This design was run with modified .lib files in place of the original ASAP7 PDK's. Gate delays, capacitances and power were changed (see the excerpt below), so these are not the results of the original ASAP7. The PDK's .lef, .gds and wire RC files are unchanged.

**src/rtl/mem_stage.sv**
```systemverilog
// mem_stage: memory-access pipeline stage between the EX/MEM and MEM/WB registers.
// Ports: EX/MEM inputs (ex_*); a request/ack data-memory port (dm_*); upstream stall (mem_stall);
//        MEM/WB register outputs (wb_*); mem_err pulses alongside wb_valid when an access timed out.
// Latency: non-memory ops take 1 cycle; memory ops take k+1 cycles (ack in k-th dm_req cycle); stall holds EX/MEM meanwhile.
module mem_stage #(
  parameter int DATA_W  = 32,
  parameter int INSTR_W = 32,
  parameter int TIMEOUT = 16
) (
  input  logic               clk,
  input  logic               rst,
  input  logic               ex_valid,
  input  logic [DATA_W-1:0]  ex_alu_out,
  input  logic [DATA_W-1:0]  ex_store_data,
  input  logic               ex_mem_read,
  input  logic               ex_mem_write,
  input  logic [INSTR_W-1:0] ex_instruction,
  output logic               mem_stall,
  output logic               dm_req,
  output logic               dm_we,
  output logic [DATA_W-1:0]  dm_addr,
  output logic [DATA_W-1:0]  dm_wdata,
  input  logic [DATA_W-1:0]  dm_rdata,
  input  logic               dm_ack,
  output logic               wb_valid,
  output logic [DATA_W-1:0]  wb_alu_out,
  output logic [DATA_W-1:0]  wb_mem_data,
  output logic               wb_is_load,
  output logic [INSTR_W-1:0] wb_instruction,
  output logic               mem_err
);

  // A zero-width counter is illegal, so TIMEOUT=0 still gets one (unused) bit.
  localparam int CNT_W = (TIMEOUT > 0) ? $clog2(TIMEOUT + 1) : 1;
  localparam logic [CNT_W-1:0] CNT_LAST = CNT_W'(TIMEOUT - 1);

  typedef enum logic {IDLE, ACCESS} state_t;

  state_t           state, state_nxt;
  logic [CNT_W-1:0] cnt;
  logic             mem_op;
  logic             timeout_hit;
  logic             done;

  assign mem_op = ex_valid & (ex_mem_read | ex_mem_write);

  always_ff @(posedge clk or posedge rst) begin
    if (rst) state <= IDLE;
    else     state <= state_nxt;
  end

  always_comb begin
    state_nxt   = state;
    mem_stall   = 1'b0;
    done        = 1'b0;
    timeout_hit = (TIMEOUT != 0) && (cnt == CNT_LAST);
    case (state)
      IDLE: begin
        if (mem_op) begin
          mem_stall = 1'b1;
          state_nxt = ACCESS;
        end
      end
      ACCESS: begin
        // An ack arriving on the timeout cycle still counts as a normal completion.
        done      = dm_ack | timeout_hit;
        mem_stall = ~done;
        if (done) state_nxt = IDLE;
      end
      default: state_nxt = IDLE;
    endcase
  end

  always_ff @(posedge clk or posedge rst) begin
    if (rst) begin
      cnt            <= '0;
      dm_req         <= 1'b0;
      dm_we          <= 1'b0;
      dm_addr        <= '0;
      dm_wdata       <= '0;
      wb_valid       <= 1'b0;
      wb_alu_out     <= '0;
      wb_mem_data    <= '0;
      wb_is_load     <= 1'b0;
      wb_instruction <= '0;
      mem_err        <= 1'b0;
    end else begin
      case (state)
        IDLE: begin
          mem_err <= 1'b0;
          if (mem_op) begin
            // Launch the access; MEM/WB gets a bubble while it is in flight.
            dm_req   <= 1'b1;
            dm_we    <= ex_mem_write;
            dm_addr  <= ex_alu_out;
            dm_wdata <= ex_store_data;
            cnt      <= '0;
            wb_valid <= 1'b0;
          end else begin
            dm_req         <= 1'b0;
            wb_valid       <= ex_valid;
            wb_alu_out     <= ex_alu_out;
            wb_instruction <= ex_instruction;
            wb_is_load     <= 1'b0;
            wb_mem_data    <= '0;
          end
        end
        ACCESS: begin
          if (done) begin
            // Upstream has been holding EX/MEM, so its fields still describe this access.
            dm_req         <= 1'b0;
            wb_valid       <= 1'b1;
            wb_alu_out     <= ex_alu_out;
            wb_instruction <= ex_instruction;
            wb_is_load     <= ex_mem_read & ~ex_mem_write;
            wb_mem_data    <= dm_ack ? dm_rdata : '0;
            mem_err        <= ~dm_ack;
          end else begin
            cnt      <= cnt + CNT_W'(1);
            wb_valid <= 1'b0;
            mem_err  <= 1'b0;
          end
        end
        default: begin
          dm_req   <= 1'b0;
          wb_valid <= 1'b0;
          mem_err  <= 1'b0;
        end
      endcase
    end
  end

endmodule
```
**config.mk**
```make
export PLATFORM = asap7
export DESIGN_NAME = mem_stage
export DESIGN_NICKNAME = d
export VERILOG_FILES = /design/src/rtl/mem_stage.sv
export SDC_FILE = /design/constraint.sdc
export NUM_CORES = 1
export LEC_CHECK = 0
export ABC_AREA = 1
export BUFFER_PORTS_ARGS = -buffer_cell BUFx2_ASAP7_75t_R
export CORE_MARGIN = 1.5
export CORE_UTILIZATION = 40
export CORNER = WC
export DETAILED_ROUTE_END_ITERATION = 16
export GPL_TIMING_DRIVEN = 1
export PLACE_DENSITY = 0.69
export SKIP_LAST_GASP = 1
export SLEW_MARGIN = 20
export SYNTH_ARGS = -nofsm -noshare
export SYNTH_HDL_FRONTEND = slang
export SYNTH_SLANG_ARGS = --single-unit
export WC_NLDM_LIB_FILES = /design/modified/asap7sc7p5t_AO_RVT_SS_nldm_211120.lib /design/modified/asap7sc7p5t_INVBUF_RVT_SS_nldm_220122.lib /design/modified/asap7sc7p5t_OA_RVT_SS_nldm_211120.lib /design/modified/asap7sc7p5t_SIMPLE_RVT_SS_nldm_211120.lib /design/modified/asap7sc7p5t_SEQ_RVT_SS_nldm_220123.lib
```
**constraint.sdc**
```tcl
# times in ps, capacitances in fF
create_clock -name clk -period 1200 [get_ports clk]
set_input_delay 240 -clock clk [delete_from_list [all_inputs] [get_ports clk]]
set_output_delay 240 -clock clk [all_outputs]
set_load 1 [all_outputs]
```
**asap7_excerpts/config.mk**
```make
# Excerpt of asap7/config.mk
# The design's config.mk overrides what is set with ?=.
export DONT_USE_CELLS          = *x1p*_ASAP7* *xp*_ASAP7*
export DONT_USE_CELLS          += SDF* ICG*
export IO_PLACER_H             ?= M4
export IO_PLACER_V             ?= M5
export MIN_ROUTING_LAYER       ?= M2
export MIN_CLK_ROUTING_LAYER   ?= M4
export MAX_ROUTING_LAYER       ?= M7
```
**asap7_excerpts/tech.lef**
```lef
# Excerpt of asap7/lef/asap7_tech_1x_201209.lef
LAYER M2
  TYPE ROUTING ;
  DIRECTION HORIZONTAL ;
  WIDTH 0.018 ;
  PITCH 0.045 0.036 ;
END M2
LAYER M3
  TYPE ROUTING ;
  DIRECTION VERTICAL ;
  PITCH 0.036 ;
  WIDTH 0.018 ;
END M3
LAYER M4
  TYPE ROUTING ;
  DIRECTION HORIZONTAL ;
  PITCH 0.048 ;
  WIDTH 0.024 ;
END M4
LAYER M5
  TYPE ROUTING ;
  DIRECTION VERTICAL ;
  PITCH 0.048 ;
  WIDTH 0.024 ;
END M5
LAYER M6
  TYPE ROUTING ;
  DIRECTION HORIZONTAL ;
  PITCH 0.064 ;
  WIDTH 0.032 ;
END M6
LAYER M7
  TYPE ROUTING ;
  DIRECTION VERTICAL ;
  PITCH 0.064 ;
  WIDTH 0.032 ;
  TYPE ROUTING ;
  DIRECTION VERTICAL ;
END M7
# Excerpt of asap7/lef/asap7sc7p5t_28_R_1x_220121a.lef
SITE asap7sc7p5t
  CLASS CORE ;
  SIZE 0.054 BY 0.270 ;
END asap7sc7p5t
```
**asap7_excerpts/setRC.tcl**
```tcl
# Excerpt of asap7/setRC.tcl
# kohm/um and fF/um, for estimates until the routed wires are extracted.
set_layer_rc -layer M2 -resistance 4.62311E-02 -capacitance 1.84542E-01
set_layer_rc -layer M3 -resistance 3.63251E-02 -capacitance 1.53955E-01
set_layer_rc -layer M4 -resistance 2.03083E-02 -capacitance 1.89434E-01
set_layer_rc -layer M5 -resistance 1.93005E-02 -capacitance 1.71593E-01
set_layer_rc -layer M6 -resistance 1.18619E-02 -capacitance 1.76146E-01
set_layer_rc -layer M7 -resistance 1.25311E-02 -capacitance 1.47030E-01
set_wire_rc -signal -resistance 3.23151E-02 -capacitance 1.73323E-01
set_wire_rc -clock -resistance 5.13971E-02 -capacitance 1.44549E-01
```
**asap7_excerpts/modified/cells.lib**
```liberty
/* modified .lib: these are not the original PDK's values */
/* Excerpt of the modified library that the flow read. Cells: for some kinds of gate, the type with
   the most instances after synthesis of run 1. It also covers part of the worst setup path after
   layout of run 1. Some of that path's arcs have their delay table, with only the index points near
   the path's slews and loads. The other tables are samples, cut to their first index points. All
   files have the units and conditions of the first. Other cells, attributes and tables are omitted.
   */
/* /design/modified/asap7sc7p5t_AO_RVT_SS_nldm_211120.lib (modified) */
library (asap7sc7p5t_AO_RVT_SS_nldm_211120) {
  delay_model : table_lookup;
  capacitive_load_unit (1,ff);
  leakage_power_unit : "1pW";
  time_unit : "1ps";
  voltage_unit : "1V";
  nom_voltage : 0.63;
  lu_table_template (delay_template_7x7_x1) {
    variable_1 : input_net_transition;
    variable_2 : total_output_net_capacitance;
  }
  cell (AO21x1_ASAP7_75t_R) {
    area : 0.08748;
    leakage_power () {
      value : 1388.15;
    }
    pin (Y) {
      direction : output;
      function : "(A1 * A2) + (B)";
      timing () {
        related_pin : "A1";
        timing_sense : positive_unate;
        timing_type : combinational;
        cell_rise (delay_template_7x7_x1) {
          index_1 ("5, 10");
          index_2 ("0.72, 1.44");
          values ( \
            "27.9647, 33.9153", \
            "29.3957, 35.3499" \
          );
        }
      }
    }
    pin (A1) {
      direction : input;
      capacitance : 0.632842;
    }
    pin (A2) {
      direction : input;
      capacitance : 0.64975;
    }
    pin (B) {
      direction : input;
      capacitance : 0.650843;
    }
  }
}
/* /design/modified/asap7sc7p5t_INVBUF_RVT_SS_nldm_220122.lib (modified) */
library (asap7sc7p5t_INVBUF_RVT_SS_nldm_211120) {
  lu_table_template (delay_template_7x7_x1) {
    variable_1 : input_net_transition;
    variable_2 : total_output_net_capacitance;
  }
  power_lut_template (power_template_7x7_x1) {
    variable_1 : input_transition_time;
    variable_2 : total_output_net_capacitance;
  }
  cell (BUFx2_ASAP7_75t_R) {
    area : 0.0729;
    leakage_power () {
      value : 2319.66;
    }
    pin (Y) {
      direction : output;
      function : "A";
      timing () {
        related_pin : "A";
        timing_sense : positive_unate;
        timing_type : combinational;
        cell_rise (delay_template_7x7_x1) {
          index_1 ("20, 40, 80");
          index_2 ("1.44, 2.88");
          values ( \
            "34.0826, 40.0943", \
            "41.8403, 47.8753", \
            "53.4586, 59.6636" \
          );
        }
      }
    }
    pin (A) {
      direction : input;
      capacitance : 0.562215;
    }
  }
  cell (INVx1_ASAP7_75t_R) {
    area : 0.04374;
    leakage_power () {
      value : 693.015;
    }
    pin (Y) {
      direction : output;
      function : "!A";
      timing () {
        related_pin : "A";
        timing_sense : negative_unate;
        timing_type : combinational;
        cell_rise (delay_template_7x7_x1) {
          index_1 ("5, 10");
          index_2 ("0.72, 1.44, 2.88");
          values ( \
            "11.4264, 16.8168, 27.4605", \
            "13.4613, 18.8889, 29.5448" \
          );
        }
      }
      internal_power () {
        related_pin : "A";
        rise_power (power_template_7x7_x1) {
          index_1 ("5, 10");
          index_2 ("0.72, 1.44, 2.88");
          values ( \
            "0.127518, 0.129487, 0.130886", \
            "0.123873, 0.126679, 0.128329" \
          );
        }
      }
    }
    pin (A) {
      direction : input;
      capacitance : 0.590341;
    }
  }
}
/* /design/modified/asap7sc7p5t_OA_RVT_SS_nldm_211120.lib (modified) */
library (asap7sc7p5t_OA_RVT_SS_nldm_211120) {
  lu_table_template (delay_template_7x7_x1) {
    variable_1 : input_net_transition;
    variable_2 : total_output_net_capacitance;
  }
  power_lut_template (power_template_7x7_x1) {
    variable_1 : input_transition_time;
    variable_2 : total_output_net_capacitance;
  }
  cell (OAI21x1_ASAP7_75t_R) {
    area : 0.11664;
    leakage_power () {
      value : 1393.72;
    }
    pin (Y) {
      direction : output;
      function : "(!A1 * !A2) + (!B)";
      timing () {
        related_pin : "A2";
        timing_sense : negative_unate;
        timing_type : combinational;
        cell_rise (delay_template_7x7_x1) {
          index_1 ("20, 40, 80");
          index_2 ("0.72, 1.44, 2.88");
          values ( \
            "14.7521, 18.3753, 25.5211", \
            "17.9525, 22.0499, 29.5405", \
            "22.2486, 27.4165, 36.297" \
          );
        }
        cell_fall (delay_template_7x7_x1) {
          index_1 ("20, 40, 80");
          index_2 ("0.72, 1.44, 2.88");
          values ( \
            "11.638, 14.235, 19.135", \
            "14.7307, 17.7287, 23.2341", \
            "19.2148, 23.1194, 29.7613" \
          );
        }
      }
      internal_power () {
        related_pin : "B";
        when : "(!A1 * A2)";
        rise_power (power_template_7x7_x1) {
          index_1 ("5, 10");
          index_2 ("0.72, 1.44, 2.88");
          values ( \
            "0.25771, 0.260934, 0.263764", \
            "0.253129, 0.256347, 0.260909" \
          );
        }
      }
    }
    pin (A1) {
      direction : input;
      capacitance : 0.945981;
    }
    pin (A2) {
      direction : input;
      capacitance : 0.804418;
    }
    pin (B) {
      direction : input;
      capacitance : 1.07416;
    }
  }
}
/* /design/modified/asap7sc7p5t_SIMPLE_RVT_SS_nldm_211120.lib (modified) */
library (asap7sc7p5t_SIMPLE_RVT_SS_nldm_211120) {
  lu_table_template (delay_template_7x7_x1) {
    variable_1 : input_net_transition;
    variable_2 : total_output_net_capacitance;
  }
  cell (AND2x2_ASAP7_75t_R) {
    area : 0.08748;
    leakage_power () {
      value : 2416.55;
    }
    pin (Y) {
      direction : output;
      function : "(A * B)";
      timing () {
        related_pin : "A";
        timing_sense : positive_unate;
        timing_type : combinational;
        cell_rise (delay_template_7x7_x1) {
          index_1 ("5, 10, 20");
          index_2 ("1.44, 2.88");
          values ( \
            "29.1815, 35.0328", \
            "30.6521, 36.5004", \
            "33.3536, 39.1837" \
          );
        }
      }
    }
    pin (A) {
      direction : input;
      capacitance : 0.393796;
    }
    pin (B) {
      direction : input;
      capacitance : 0.431541;
    }
  }
  cell (NAND2x1_ASAP7_75t_R) {
    area : 0.08748;
    leakage_power () {
      value : 887.313;
    }
    pin (Y) {
      direction : output;
      function : "(!A) + (!B)";
      timing () {
        related_pin : "A";
        timing_sense : negative_unate;
        timing_type : combinational;
        cell_rise (delay_template_7x7_x1) {
          index_1 ("20, 40, 80, 160");
          index_2 ("1.44, 2.88, 5.76, 11.52");
          values ( \
            "24.3672, 33.4959, 51.5407, 87.3091", \
            "31.5666, 40.8539, 58.5422, 94.4163", \
            "42.6993, 54.6336, 73.417, 109.4", \
            "58.1044, 74.3323, 99.8198, 138.803" \
          );
        }
      }
    }
    pin (A) {
      direction : input;
      capacitance : 1.02664;
    }
    pin (B) {
      direction : input;
      capacitance : 1.02613;
    }
  }
  cell (NOR2x1_ASAP7_75t_R) {
    area : 0.08748;
    leakage_power () {
      value : 1176.7;
    }
    pin (Y) {
      direction : output;
      function : "(!A * !B)";
      timing () {
        related_pin : "A";
        timing_sense : negative_unate;
        timing_type : combinational;
        cell_fall (delay_template_7x7_x1) {
          index_1 ("40, 80");
          index_2 ("2.88, 5.76");
          values ( \
            "38.837, 53.8539", \
            "53.132, 70.7639" \
          );
        }
      }
    }
    pin (A) {
      direction : input;
      capacitance : 1.03423;
    }
    pin (B) {
      direction : input;
      capacitance : 1.05122;
    }
  }
  cell (OR3x1_ASAP7_75t_R) {
    area : 0.08748;
    leakage_power () {
      value : 925.34;
    }
    pin (Y) {
      direction : output;
      function : "(A) + (B) + (C)";
      timing () {
        related_pin : "A";
        timing_sense : positive_unate;
        timing_type : combinational;
        cell_rise (delay_template_7x7_x1) {
          index_1 ("5, 10");
          index_2 ("0.72, 1.44, 2.88");
          values ( \
            "23.101, 28.9532, 40.1675", \
            "25.1952, 31.0763, 42.3433" \
          );
        }
      }
    }
    pin (A) {
      direction : input;
      capacitance : 0.746883;
    }
    pin (B) {
      direction : input;
      capacitance : 0.694828;
    }
    pin (C) {
      direction : input;
      capacitance : 0.695537;
    }
  }
  cell (TIEHIx1_ASAP7_75t_R) {
    area : 0.04374;
    leakage_power () {
      value : 1.43322;
    }
    pin (H) {
      direction : output;
      function : "1";
    }
  }
}
/* /design/modified/asap7sc7p5t_SEQ_RVT_SS_nldm_220123.lib (modified) */
library (asap7sc7p5t_SEQ_RVT_SS_nldm_220123) {
  lu_table_template (delay_template_7x7) {
    variable_1 : input_net_transition;
    variable_2 : total_output_net_capacitance;
  }
  power_lut_template (passive_power_template_7x1) {
    variable_1 : input_transition_time;
  }
  cell (DFFASRHQNx1_ASAP7_75t_R) {
    area : 0.37908;
    leakage_power () {
      value : 4084.48;
    }
    pin (QN) {
      direction : output;
      function : "IQN";
      timing () {
        related_pin : "CLK";
        timing_sense : non_unate;
        timing_type : rising_edge;
        cell_rise (delay_template_7x7) {
          index_1 ("10, 20, 40");
          index_2 ("2.88, 5.76, 11.52");
          values ( \
            "78.113, 95.7409, 126.39", \
            "81.058, 98.686, 129.332", \
            "86.524, 104.158, 134.853" \
          );
        }
      }
    }
    pin (CLK) {
      direction : input;
      capacitance : 0.4904;
      internal_power () {
        when : "(!D * !RESETN * !SETN * !QN)";
        rise_power (passive_power_template_7x1) {
          index_1 ("5, 10");
          values ( \
            "0.288684, 0.286547" \
          );
        }
      }
    }
    pin (D) {
      direction : input;
      capacitance : 0.596426;
    }
    pin (RESETN) {
      direction : input;
      capacitance : 0.795548;
    }
    pin (SETN) {
      direction : input;
      capacitance : 1.15984;
    }
    ff (IQN,IQNN) {
      clear : "!SETN";
      clocked_on : "CLK";
      next_state : "!D";
      preset : "!RESETN";
    }
  }
}
```
(results with the modified .lib)
* Word-level counts from Yosys, hierarchy flattened *
Cells that the tools add are included.
Widths: inputs -> output; s select.

storage, ports and cells
  register bits = 171
  output and inout port bits = 166
  logic and storage cells = 57

operators by class
  add/sub/neg operators = 1
  eq/ne operators = 5
  mux-type cells = 28
  bitwise gates (word level) = 8
  reduce and logical (&&, ||, !) cells = 3

operators by type and width
  kind                 number
  $mux 32              7
  $pmux 32 s2          3
  $pmux 1 s2           6
  $mux 5               2
  $pmux 5 s2           1
  $mux 1               9
  $ne 2x2->1 const B   3
  $reduce_and 2->1     3
  $add 5x1->5 const B  1
  $eq 5x4->1 const B   1
  $not 1->1            4
  $and 1x1->1          2
  $ne 2x1->1 const B   1
  $or 1x1->1           2

* Longest topological paths before layout *
Gate-level depths: netlist of run 1.

  depth after elaboration = 5
  depth in mapped cells = 9
  depth with buffers taken out = 6

* Least setup slack after synthesis of run 1 *
Ideal clock, no wire load.

  path kind = input -> output
  start = in ex_valid
  end = out mem_stall
  arrival = 453.0 ps
  setup slack = 507.0 ps
  cell stages on the path = 7
  path buffers = 4
  path through = AND2x2 OAI21x1 BUFx6f OAI21x1 BUFx6f BUFx6f BUFx4f

on the way
  cells in the longest elaborated chain, start to end = 3

RTL lines
  item                line  text
  start: declaration  12    input logic ex_valid,
  $and 1x1->1         45    assign mem_op = ex_valid & (ex_mem_read | ex_mem_write);
  $mux 1              59    if (mem_op) begin
  $pmux 1 s2          57    case (state)
  end: declaration    18    output logic mem_stall,

Every way passes these cells.

* Worst setup path in the final report of run 1 *
  start = reg cnt[0]
  end = out mem_stall

on the way
  cells in the longest elaborated chain, start to end = 4

RTL lines
  item                      line  text
  start: declaration        40    logic [CNT_W-1:0] cnt;
  start signal: assignment  119   cnt <= cnt + CNT_W'(1);
  $eq 5x4->1                56    timeout_hit = (TIMEOUT != 0) && (cnt == CNT_LAST);
  $or 1x1->1                66    done = dm_ack | timeout_hit;
  $not 1->1                 67    mem_stall = ~done;
  $pmux 1 s2                57

Every way passes these cells.

* Cells and area after synthesis of run 1, for the excerpt's cell types *
instances and area
  library cell     number  area of all instances (um^2)
  INVx1            272     11.897
  DFFASRHQNx1      171     64.823
  OAI21x1          74      8.631
  NAND2x1          74      6.474
  AO21x1           66      5.774
  NOR2x1           35      3.062
  AND2x2           34      2.974
  BUFx2            17      1.239
  OR3x1            1       0.087
  TIEHIx1          1       0.044
  other types (8)  62      7.727
  total            807     112.733

* Slew, load and delay along the final worst setup path of run 1 *
Loads are pin plus wire capacitance. Wire resistance can move a delay away from a plain table lookup.

start of the path
  path kind = register -> output
  launch clock arrival = 153.3 ps

arcs
  library cell  timing arc  transitions  wire delay to the input (ps)  slew at the input (ps)  fanout  load capacitance (fF)  cell delay (ps)  output arrival (ps)
  DFFASRHQNx1   CLK->QN     rise->rise   0.0                           31.3                    4       3.62                   88.6             241.9
  NOR2x1        A->Y        rise->fall   0.2                           58.2                    4       2.91                   45.4             287.5
  NAND2x1       A->Y        fall->rise   0.3                           48.9                    3       3.13                   45.4             333.2
  OAI21x1       A2->Y       rise->fall   0.3                           58.4                    3       2.13                   23.0             356.5
  OAI21x1       A2->Y       fall->rise   0.1                           26.7                    2       2.14                   23.1             379.7
  BUFx2         A->Y        rise->rise   0.1                           41.4                    1       1.90                   44.0             423.9

end of the path
  arrival = 424.2 ps
  required time = 960.0 ps
  setup slack = 535.8 ps

(results with the modified .lib)
==> results.tsv, run 1 <==
stage	metric	value	unit
drt	DRT iter0 DRCs	182	
global_routing	global route overflow	0	
placement	IO buf count	299	
setup_path	Worst path most repeated cell	OAI21x1	
synthesis	Mapped Area	113	um^2
drt	ANT nets after route	0	
drt	WL per Instance	1.84	um
setup_path	crit path launch	cnt[0]$_DFFE_PP0P_	
setup_path	CP endpoint	mem_stall	
timing	Fin Setup TNS	0	ps
floorplanning	FP Rows	61	
final_layout	fraction of layout cells with a size suffix above 1	30.0	%
clock_network	clock sink total	171	
pwr	VDD IR-drop max	1.12	mV
floorplanning	Die H	19.8	um
final_layout	Final Util	54.9	%
timing	unrepaired setup endpoints after global routing	false	
drt	Via density	5.68	
clock_network	H-tree depth	4	
setup_path	Crit Reg-Reg Endpoint	wb_instruction[20]$_DFFE_PP0P_	
timing	Period Utilization, post-route	55.4	%
synthesis	Synth Register Bits	171	
floorplanning	Core Region	276	um^2
setup_path	FF-to-FF Start	cnt[0]$_DFFE_PP0P_	
synthesis	Yosys warnings	1	
timing	Final Hold Vio Count	0	
setup_path	Reg2Reg Depth	10	
setup_path	ordered cell list for the critical path	NOR2x1 > NAND2x1 > OAI21x1 > OAI21x1 > BUFx2	
clock_network	Resized Gates After CTS	0	
drt	Pre-antenna DRT Iters	3	
setup_path	critical path peak fanout	4	
synthesis	syn avg cell area	0.140	um^2
clock_network	CTS Root Cell	BUFx4	
placement	DP Area	143	um^2
global_routing	largest net degree at the start of global routing	104	
setup_path	Worst setup SP type	flip-flop	
floorplanning	IO Count	300	
setup_path	Crit-path slowest cell	DFFASRHQNx1	
synthesis	synth unique cells	18	
timing	Worst Clk Skew	10.2	ps
floorplanning	DIE AREA	392	um^2
pwr	LEAKAGE	1.45	uW
placement	routability cong.	0.553	
clock_network	CTS tree	done	
hold_path	Worst Hold Class	reg -> reg	
clock_network	Reg clk slew, reported paths	31	ps
timing	fmax	1510	MHz
global_routing	GRT Util Overall	7.93	%
setup_path	reg2reg setup slack	547	ps
setup_path	CP Class	reg -> out	
final_layout	fin area	151	um^2
timing	actual slew at the worst max-slew pin	240	ps
drt	DRC	0	
drt	total number of vias	7984	
setup_path	Data arrival, critical path	424	ps
timing	slew margin rel.	24.9	%
global_routing	first-pass GRT wire length	3910	um
final_layout	synthesis-to-finish area growth	34.4	%
run	Max Cap Viol	0	
placement	dpl cells	1368	
clock_network	Post-CTS Setup Bufs	0	
pwr	P per Cell Area	2920	nW/um^2
setup_path	Critical Path Max Stage Delay	89	ps
clock_network	insertion delay to the later sink of the worst-skew pair	153	ps
floorplanning	initial core utilization	40.9	%
placement	post-DP HPWL	1940	um
timing	max-slew violation count	0	
final_layout	Final Net Count	1405	
global_routing	vias in the first global route	7286	
final_layout	commonest non-fill, non-tap cell in the layout	BUFx2	
clock_network	clk buf depth	2	
synthesis	post-synthesis sequential area ratio	57.5	%
timing	WHS	60.6	ps
timing	Finish-stage setup viols	0	
timing	Tmin final	664	ps
final_layout	n_diodes	0	
setup_path	critical path capture point type	primary output	
final_layout	Non-Filler Instances	1406	
clock_network	TritonCTS Buffers	17	
status	status	complete, no violations	
final_layout	most frequent cells in the layout	BUFx2, INVx1, DFFASRHQNx1, TIEHIx1	
clock_network	hold bufs inserted after CTS	0	
setup_path	Crit path required time	960	ps
synthesis	Post-Syn Instances	807	
drt	final wirelength	2590	um
floorplanning	die width	19.8	um
synthesized netlist by cell type:
cell type	number	area, um^2
AND2x2	34	2.97
OAI21x1	74	8.63
INVx2	1	0.0583
AO21x1	66	5.77
OA21x2	4	0.408
NOR2x1	35	3.06
BUFx6f	6	0.875
BUFx3	12	1.05
AND3x1	5	0.437
OAI22x1	32	4.67
BUFx4f	1	0.117
OR3x1	1	0.0875
BUFx2	17	1.24
TIEHIx1	1	0.0437
OA211x2	1	0.117
NAND2x1	74	6.47
DFFASRHQNx1	171	64.8
INVx1	272	11.9
how the worst min path moves through the flow:
stage / startpoint / endpoint / slack [ps] / cells past startpoint
after floorplan: wb_mem_data[0]$_DFFE_PP0P_ / wb_mem_data[0]$_DFFE_PP0P_ / 60 / 1
after global placement: wb_mem_data[30]$_DFFE_PP0P_ / wb_mem_data[30]$_DFFE_PP0P_ / 61 / 1
after detailed placement: wb_mem_data[5]$_DFFE_PP0P_ / wb_mem_data[5]$_DFFE_PP0P_ / 62 / 1
after CTS: wb_mem_data[0]$_DFFE_PP0P_ / wb_mem_data[0]$_DFFE_PP0P_ / 61 / 1
after global routing: wb_mem_data[0]$_DFFE_PP0P_ / wb_mem_data[0]$_DFFE_PP0P_ / 63 / 1
final: wb_mem_data[13]$_DFFE_PP0P_ / wb_mem_data[13]$_DFFE_PP0P_ / 61 / 1
per-layer routing:
| layer | routed length (um) | track usage (%) | part of all wire [%] | vias to the layer above |
|---|---|---|---|---|
| M7 | 0 | 0 | 0 | - |
| M6 | 0 | 0 | 0 | 0 |
| M5 | 207 | 3.85 | 8.0 | 2 |
| M4 | 346 | 5.00 | 13 | 183 |
| M3 | 1090 | 13.9 | 42 | 521 |
| M2 | 940 | 17.0 | 36 | 4183 |
| M1 | - | - | - | 3095 |
area by class of cell:
| cell class | count | area, um^2 |
|---|---|---|
| Fill cell | 1521 | 124 |
| Tap cell | 122 | 3.56 |
| Clock buffer | 20 | 4.04 |
| Inverter | 273 | 12.1 |
| Clock inverter | 12 | 2.30 |
| Tie cell | 171 | 7.48 |
| Sequential cell | 171 | 64.8 |
| Multi-Input combinational cell | 326 | 32.6 |
| Timing Repair Buffer | 311 | 24.6 |
power by group:
part	internal, uW	switching, uW	total, uW
logic	55.2	64.1	120
registers	188	8.95	197
clock network	66.7	58.9	126
sequential cells by signal, summed over array words and instances, names as in the netlist:
signal,flops
cnt,5
dm_addr,32
dm_req,1
dm_wdata,32
dm_we,1
mem_err,1
state,1
wb_alu_out,32
wb_instruction,32
wb_is_load,1
wb_mem_data,32
wb_valid,1
worst max-delay path: cells and delay by family (launching register included):
family,cells,cell delay (ps)
flops,1,89
buf+inv,1,44
simple gates,2,91
compound gates,2,46
logic make-up after synthesis:
| family | after synthesis | synth area share [%] |
|---|---|---|
| flip-flops | 171 | 57.5 |
| AND/OR/NAND/NOR | 149 | 11.6 |
| AO/OA/AOI/OAI | 177 | 17.4 |
| other | 1 | 0.0388 |
| buffers and inverters | 309 | 13.5 |
per-stage QoR:
step                power (uW)  setup slack, ps
CTS                        445              526
global placement           319              468
finish                     443              536
global route               459              508
detailed placement         320              459
floorplan                  279              440
Note: power is estimated with default switching activity, not from simulation.
==> inputs of run 2 (changes only) <==
ABC_AREA = 0   (was 1)
clock period = 580 ps   (was 1200 ps; I/O delays follow)
(results with the modified .lib)
==> run 2 against run 1 <==
- utilization rose by 2.0 points
- final cell count is 1.6% lower
- hold slack got worse by 51 ps
- sequential share of layout area shrank 0.14 points
- register-to-register slack lost 450 ps
- count of clock-buffer cells in the layout down 1
- power increased by 120%
- largest cell class unchanged
==> results.tsv, run 2 <==
stage	metric	value	unit	change
final_layout	Final Net Count	1386		-1.4%
final_layout	synthesis-to-finish area growth	39.4	%	
drt	total number of vias	8632		+8.1%
synthesis	top post-synthesis cells by count	INVx1, DFFASRHQNx1, OA21x2, OR3x1, OR2x2		
setup_path	Critical Path Max Stage Delay	81	ps	-8 ps
hold_path	hold path endpoint	wb_mem_data[13]$_DFFE_PP0P_		
final_layout	commonest non-fill, non-tap cell in the layout	BUFx2		
clock_network	Reg clk slew, reported paths	33	ps	+2 ps
setup_path	Crit-path slowest cell	DFFASRHQNx1		
pwr	LEAKAGE	1.49	uW	+2.6%
synthesis	Synth area leaders	DFFASRHQNx1, OA21x2, INVx1		
timing	actual slew at the worst max-slew pin	244	ps	+3.43 ps
synthesis	ys flop type	DFFASRHQNx1		
clock_network	insertion delay to the later sink of the worst-skew pair	152	ps	about the same
timing	max-slew violation count	0		unchanged
timing	Fin Setup TNS	0	ps	unchanged
timing	unrepaired setup endpoints after global routing	false		
synthesis	Synth area leader	DFFASRHQNx1		
setup_path	Crit Reg-Reg Endpoint	wb_alu_out[27]$_DFFE_PP0P_		
timing	Period Utilization, post-route	96.3	%	
final_layout	n_diodes	0		unchanged
setup_path	Reg2Reg Depth	7		-3
synthesis	Synth top area share	59.5	%	+2.0 points
setup_path	Data arrival, critical path	443	ps	+19 ps
drt	Pre-antenna DRT Iters	4		+1
global_routing	largest net degree at the start of global routing	133		+28%
clock_network	CTS tree	done		
synthesis	post-synthesis sequential area ratio	59.5	%	+2.0 points
clock_network	clock sink total	171		unchanged
hold_path	worst hold path depth	2		+1
synthesis	Mapped Area	109	um^2	-3.3%
setup_path	Worst setup SP type	flip-flop		
setup_path	Critical path buffers and inverters	2		+1
run	Max Cap Viol	0		unchanged
setup_path	ordered cell list for the critical path	OR3x1 > OA31x2 > NOR2x2 > INVx6 > BUFx2		
global_routing	GRT Util Overall	8.79	%	+0.86 points
timing	Finish-stage setup viols	0		unchanged
drt	Via density	6.24		+9.9%
synthesis	synth unique cells	26		+8
placement	routability cong.	0.552		-0.31%
synthesis	count leader, synth	INVx1		
placement	IO buf count	299		unchanged
placement	pre-CTS setup slack	103	ps	-356 ps
timing	Worst Clk Skew	10.3	ps	+0.0414 ps
status	status	complete, no violations		
global_routing	global route overflow	0		unchanged
final_layout	most frequent cells in the layout	BUFx2, INVx1, DFFASRHQNx1, TIEHIx1, OA21x2		
drt	ANT nets after route	0		unchanged
clock_network	CTS Root Cell	BUFx4		
floorplanning	FP Rows	60		-1.6%
timing	fmax	1790	MHz	
timing	slew margin rel.	23.8	%	-1.1 points
pwr	VDD IR-drop max	2.75	mV	+150%
setup_path	Largest delay share family, worst path	simple AND/OR/NAND/NOR gates		
drt	DRT iter0 DRCs	163		-10%
global_routing	first-pass GRT wire length	4310	um	+10%
setup_path	CP Depth	5		unchanged
floorplanning	initial core utilization	40.8	%	-0.047 points
final_layout	fillers	1410		-7.3%
floorplanning	Core Region	267	um^2	-3.2%
floorplanning	DIE AREA	380	um^2	-2.8%
timing	setup ws final	21.2	ps	-515 ps
final_layout	fraction of layout cells with a size suffix above 1	49.8	%	+20 points
timing	Tmin final	559	ps	
placement	post-DP HPWL	1980	um	+2.0%
setup_path	Crit path required time	464	ps	-496 ps
drt	DRC	0		unchanged
pwr	P per Cell Area	6390	nW/um^2	+120%
clock_network	H-tree depth	4		unchanged
floorplanning	IO Count	300		unchanged
floorplanning	die width	19.5	um	-1.4%
setup_path	critical path capture point type	primary output		
setup_path	FF-to-FF Start	cnt[0]$_DFFE_PP0P_		
setup_path	reg2reg setup slack	100	ps	-448 ps
synthesis	Yosys warnings	1		unchanged
synthesis	syn avg cell area	0.152	um^2	+8.9%
drt	WL per Instance	2.08	um	+13%
synthesis	Synth Register Bits	171		unchanged
synthesis	Post-synth ARST share	100	%	unchanged
setup_path	CP Class	reg -> out		
clock_network	clk buf depth	2		unchanged
hold_path	hold path startpoint	dm_rdata[13]		
synthesis	Post-Syn Instances	716		-11%
setup_path	critical path peak fanout	3		-1
hold_path	Worst Hold Class	in -> reg		
clock_network	TritonCTS Buffers	17		unchanged
timing	Final Hold Vio Count	0		unchanged
drt	final wirelength	2870	um	+11%
floorplanning	Die H	19.5	um	-1.4%
global_routing	vias in the first global route	7689		+5.5%
==> run 2: cell count changes after synthesis, sizes merged, moves of 4 or more <==
cell and change:
AND2 -31, AND3 -4, AO21 -59, AO32 +34
BUF +10, INV -96, NAND2 -73, NOR2 -31
OA21 +128, OAI21 -73, OAI22 -32, OR2 +64
OR3 +66
==> run 2: metal layers <==
layer / wire length (um) / GRT usage (%) / up-vias / part of all wire, %
M7: 0 / 0 / - / 0
M4: 432 / 5.33 / 161 / 15
M3: 1260 / 15.6 / 688 / 44
M1: - / - / 3157 / -
M5: 159 / 3.22 / 0 / 5.5
M2: 1020 / 19.7 / 4626 / 36
M6: 0 / 0 / 0 / 0
==> run 2: cell families after synthesis <==
logic type      after synthesis  synth area share, %
buf+inv                     223                 11.6
compound gates              180                 17.5
flops                       171                 59.5
simple gates                141                 11.4
other cells                   1               0.0401
==> run 2: area by class of cell <==
class / count / area [um^2] / area share (%)
well taps: 120 / 3.50 / 2.30
flip-flops and latches: 171 / 64.8 / 42.7
repair buffers: 392 / 30.8 / 20.3
repair inverters: 1 / 0.0875 / 0.0576
multi-input cells: 321 / 31.4 / 20.7
clock buffers: 19 / 3.92 / 2.58
clock inverters: 11 / 1.95 / 1.29
inverters: 177 / 7.93 / 5.22
tie cells: 171 / 7.48 / 4.92
==> run 2: worst max-delay path by stage <==
| stage | endpoint | from |
|---|---|---|
| 3_5_place_dp | mem_stall | dm_ack |
| 4_1_cts | mem_stall | cnt[2]$_DFFE_PP0P_ |
| 2_1_floorplan | cnt[0]$_DFFE_PP0P_ | rst |
| 3_3_place_gp | mem_stall | dm_ack |
| 5_1_grt | mem_stall | cnt[0]$_DFFE_PP0P_ |
| 6_report | mem_stall | cnt[0]$_DFFE_PP0P_ |
==> run 2: through the flow <==
step           utilization, %  std cells  total power [uW]  instance area [um^2]  hold WS, ps
2_1_floorplan               -        886               626                   116         86.9
3_3_place_gp             51.9       1269               709                   138         86.7
3_5_place_dp             51.9       1269               711                   138         86.5
4_1_cts                  56.0       1369               970                   149         3.64
5_1_grt                  57.0       1383               999                   152        0.197
6_report                 57.0       1383               972                   152         9.58
==> run 2: worst reg2reg max path, stage by stage (launching register included) <==
cell and delay, ps:
DFFASRHQNx1 81, OR3x1 73, OA31x2 41, BUFx5 52
BUFx16f 50, BUFx16f 79, OR3x1 71, OA21x2 23
==> run 2: power breakdown <==
part / switching (uW) / internal (uW) / total [uW]
clock network: 121 / 133 / 255
registers: 15.3 / 408 / 424
logic: 129 / 163 / 293
==> run 2: repair_timing <==
item,in CTS,in global routing
gates resized for setup,2,0
hold buffers,64,9
setup buffers,5,0
setup endpoints to repair,1,0
hold endpoints to repair,64,9
==> inputs of run 3 (changes only) <==
ABC_AREA = 1   (was 0)
(results with the modified .lib)
==> run 3 against run 2 <==
- critical path depth decreased by 1
- fmax increased by 2.2%
- flip-flop and latch count did not move
- count of clock-buffer cells in the layout grew 5
- highest routed layer unchanged
- largest cell class unchanged
- final cell count grew 8.6%
- critical path type unchanged
- via count is 0.45% lower
- sequential share of layout area decreased by 1.9 points
==> results.tsv, run 3 (synthesized netlist as in run 1, its figures left out) <==
stage	metric	value	unit	change
timing	actual slew at the worst max-slew pin	248	ps	+4.00 ps
floorplanning	Die H	19.8	um	+1.4%
setup_path	ordered cell list for the critical path	AND2x2 > OAI21x1 > OAI21x1 > BUFx2		
placement	DP Area	144	um^2	+3.8%
setup_path	FF-to-FF Start	cnt[0]$_DFFE_PP0P_		
final_layout	Final Net Count	1502		+8.4%
final_layout	n_diodes	0		unchanged
placement	pre-CTS setup slack	59.7	ps	-43.8 ps
floorplanning	DIE AREA	392	um^2	+2.9%
hold_path	Worst Hold Class	in -> reg		
floorplanning	initial core utilization	40.9	%	+0.047 points
drt	final wirelength	2720	um	-5.5%
setup_path	Worst path most repeated cell	OAI21x1		
timing	unrepaired setup endpoints after global routing	false		
timing	WHS	17.1	ps	+7.50 ps
setup_path	Crit path required time	464	ps	about the same
drt	Pre-antenna DRT Iters	4		unchanged
setup_path	critical path peak fanout	12		+9
floorplanning	die width	19.8	um	+1.4%
drt	ANT nets after route	0		unchanged
placement	routability cong.	0.556		+0.78%
timing	max-slew violation count	0		unchanged
drt	DRC	0		unchanged
clock_network	clock sink total	171		unchanged
clock_network	insertion delay to the later sink of the worst-skew pair	152	ps	about the same
final_layout	synthesis-to-finish area growth	41.0	%	
final_layout	commonest non-fill, non-tap cell in the layout	BUFx2		
timing	Fin Setup TNS	0	ps	unchanged
timing	Tmin final	547	ps	-12.2 ps
setup_path	CP Class	reg -> out		
timing	fmax	1830	MHz	+2.2%
floorplanning	Core Region	276	um^2	+3.3%
setup_path	Largest delay share family, worst path	flip-flops		
status	status	complete, no violations		
setup_path	crit path launch	state$_DFF_PP0_		
drt	DRT iter0 DRCs	208		+28%
timing	Worst Clk Skew	8.45	ps	-1.82 ps
drt	Via density	5.72		-8.3%
timing	setup ws final	33.3	ps	+12.2 ps
drt	WL per Instance	1.81	um	-13%
pwr	LEAKAGE	1.59	uW	+6.8%
setup_path	Critical Path Max Stage Delay	100	ps	+19 ps
final_layout	fin area	159	um^2	+4.6%
setup_path	reg2reg setup slack	49	ps	-50 ps
setup_path	Data arrival, critical path	431	ps	-12 ps
global_routing	global route overflow	0		unchanged
setup_path	Crit-path slowest cell	DFFASRHQNx1		
final_layout	Final Util	57.7	%	+0.70 points
clock_network	H-tree depth	4		unchanged
drt	total number of vias	8593		-0.45%
setup_path	critical path capture point type	primary output		
setup_path	CP endpoint	mem_stall		
clock_network	Reg clk slew, reported paths	32	ps	about the same
setup_path	Crit Reg-Reg Endpoint	wb_alu_out[5]$_DFFE_PP0P_		
floorplanning	IO Count	300		unchanged
clock_network	clk buf depth	2		unchanged
clock_network	TritonCTS Buffers	17		unchanged
final_layout	fraction of layout cells with a size suffix above 1	34.9	%	-15 points
timing	Finish-stage setup viols	0		unchanged
pwr	VDD IR-drop max	2.59	mV	-5.9%
placement	IO buf count	299		unchanged
final_layout	most frequent cells in the layout	BUFx2, INVx1, DFFASRHQNx1, TIEHIx1		
floorplanning	FP Rows	61		+1.7%
pwr	P per Cell Area	6060	nW/um^2	-5.2%
setup_path	CP Depth	4		-1
clock_network	Resized Gates After CTS	0		-2
clock_network	CTS tree	done		
timing	Period Utilization, post-route	94.3	%	-2.1 points
setup_path	Worst setup SP type	flip-flop		
clock_network	CTS Root Cell	BUFx4		
global_routing	first-pass GRT wire length	4200	um	-2.6%
global_routing	vias in the first global route	8018		+4.3%
run	Max Cap Viol	0		unchanged
setup_path	Reg2Reg Depth	8		+1
global_routing	largest net degree at the start of global routing	99		-26%
timing	Final Hold Vio Count	0		unchanged
global_routing	GRT Util Overall	8.39	%	-0.40 points
placement	post-DP HPWL	1970	um	-0.54%
setup_path	Critical path buffers and inverters	1		-1
timing	slew margin rel.	22.5	%	-1.3 points
-- run 3: changes by cell type in the layout (fill, tap and decap cells not counted), sizes merged, moves of 64 or more --
cell | before | now
OA21 | 132 | 4
INV | 185 | 277
NAND2 | 1 | 74
OAI21 | 1 | 74
OR3 | 67 | 1
OR2 | 64 | 0
-- run 3: area by class of cell --
class / instances / area (um^2)
clock buffer: 24 / 5.42
clock inverter: 7 / 1.39
fill: 1421 / 117
inverter: 273 / 12.1
multi-input combinational: 326 / 32.6
sequential: 171 / 64.8
tap: 122 / 3.56
tie: 171 / 7.48
timing repair buffer: 408 / 31.5
-- run 3: worst min-delay path by stage --
stage	start	to	slack, ps	cells after the start
floorplan	wb_mem_data[0]$_DFFE_PP0P_	wb_mem_data[0]$_DFFE_PP0P_	60	1
global placement	wb_mem_data[17]$_DFFE_PP0P_	wb_mem_data[17]$_DFFE_PP0P_	62	1
detailed placement	wb_mem_data[21]$_DFFE_PP0P_	wb_mem_data[21]$_DFFE_PP0P_	62	1
CTS	ex_alu_out[12]	wb_alu_out[12]$_DFFE_PP0P_	0.1	3
global route	rst	wb_mem_data[9]$_DFFE_PP0P_	4	3
finish	dm_ack	mem_err$_DFF_PP0_	17	3
-- run 3: repair_timing --
item                                    CTS  global route
endpoints found under the setup margin    1             0
setup buffers                             1             0
hold buffers                             92             5
hold endpoints to repair                 92             5
-- run 3: worst register-to-register path, stage by stage (launching register included) --
cell and delay (ps):
DFFASRHQNx1 88, NOR2x1 44, NAND2x1 46, OAI21x1 24, OAI21x1 21, BUFx2 74, BUFx6f 95, NAND2x1 92
OAI21x1 15
-- run 3: metrics by stage --
stage | power [uW] | cells
after floorplan | 575 | 977
after global placement | 661 | 1370
after detailed placement | 663 | 1370
after CTS | 966 | 1494
after global routing | 994 | 1502
final | 964 | 1502
-- run 3: per-layer routing --
layer	GRT usage [%]	vias up	wire length [um]
M7	0	-	0
M6	0	0	0
M5	3.06	0	165
M4	4.10	176	334
M3	15.7	620	1220
M2	18.8	4509	995
M1	-	3288	-
-- run 3: report_power, final --
group | leakage, uW | switching [uW] | internal [uW]
clock network | 0.153 | 120 | 177
logic | 1.04 | 137 | 121
registers | 0.396 | 18.4 | 388
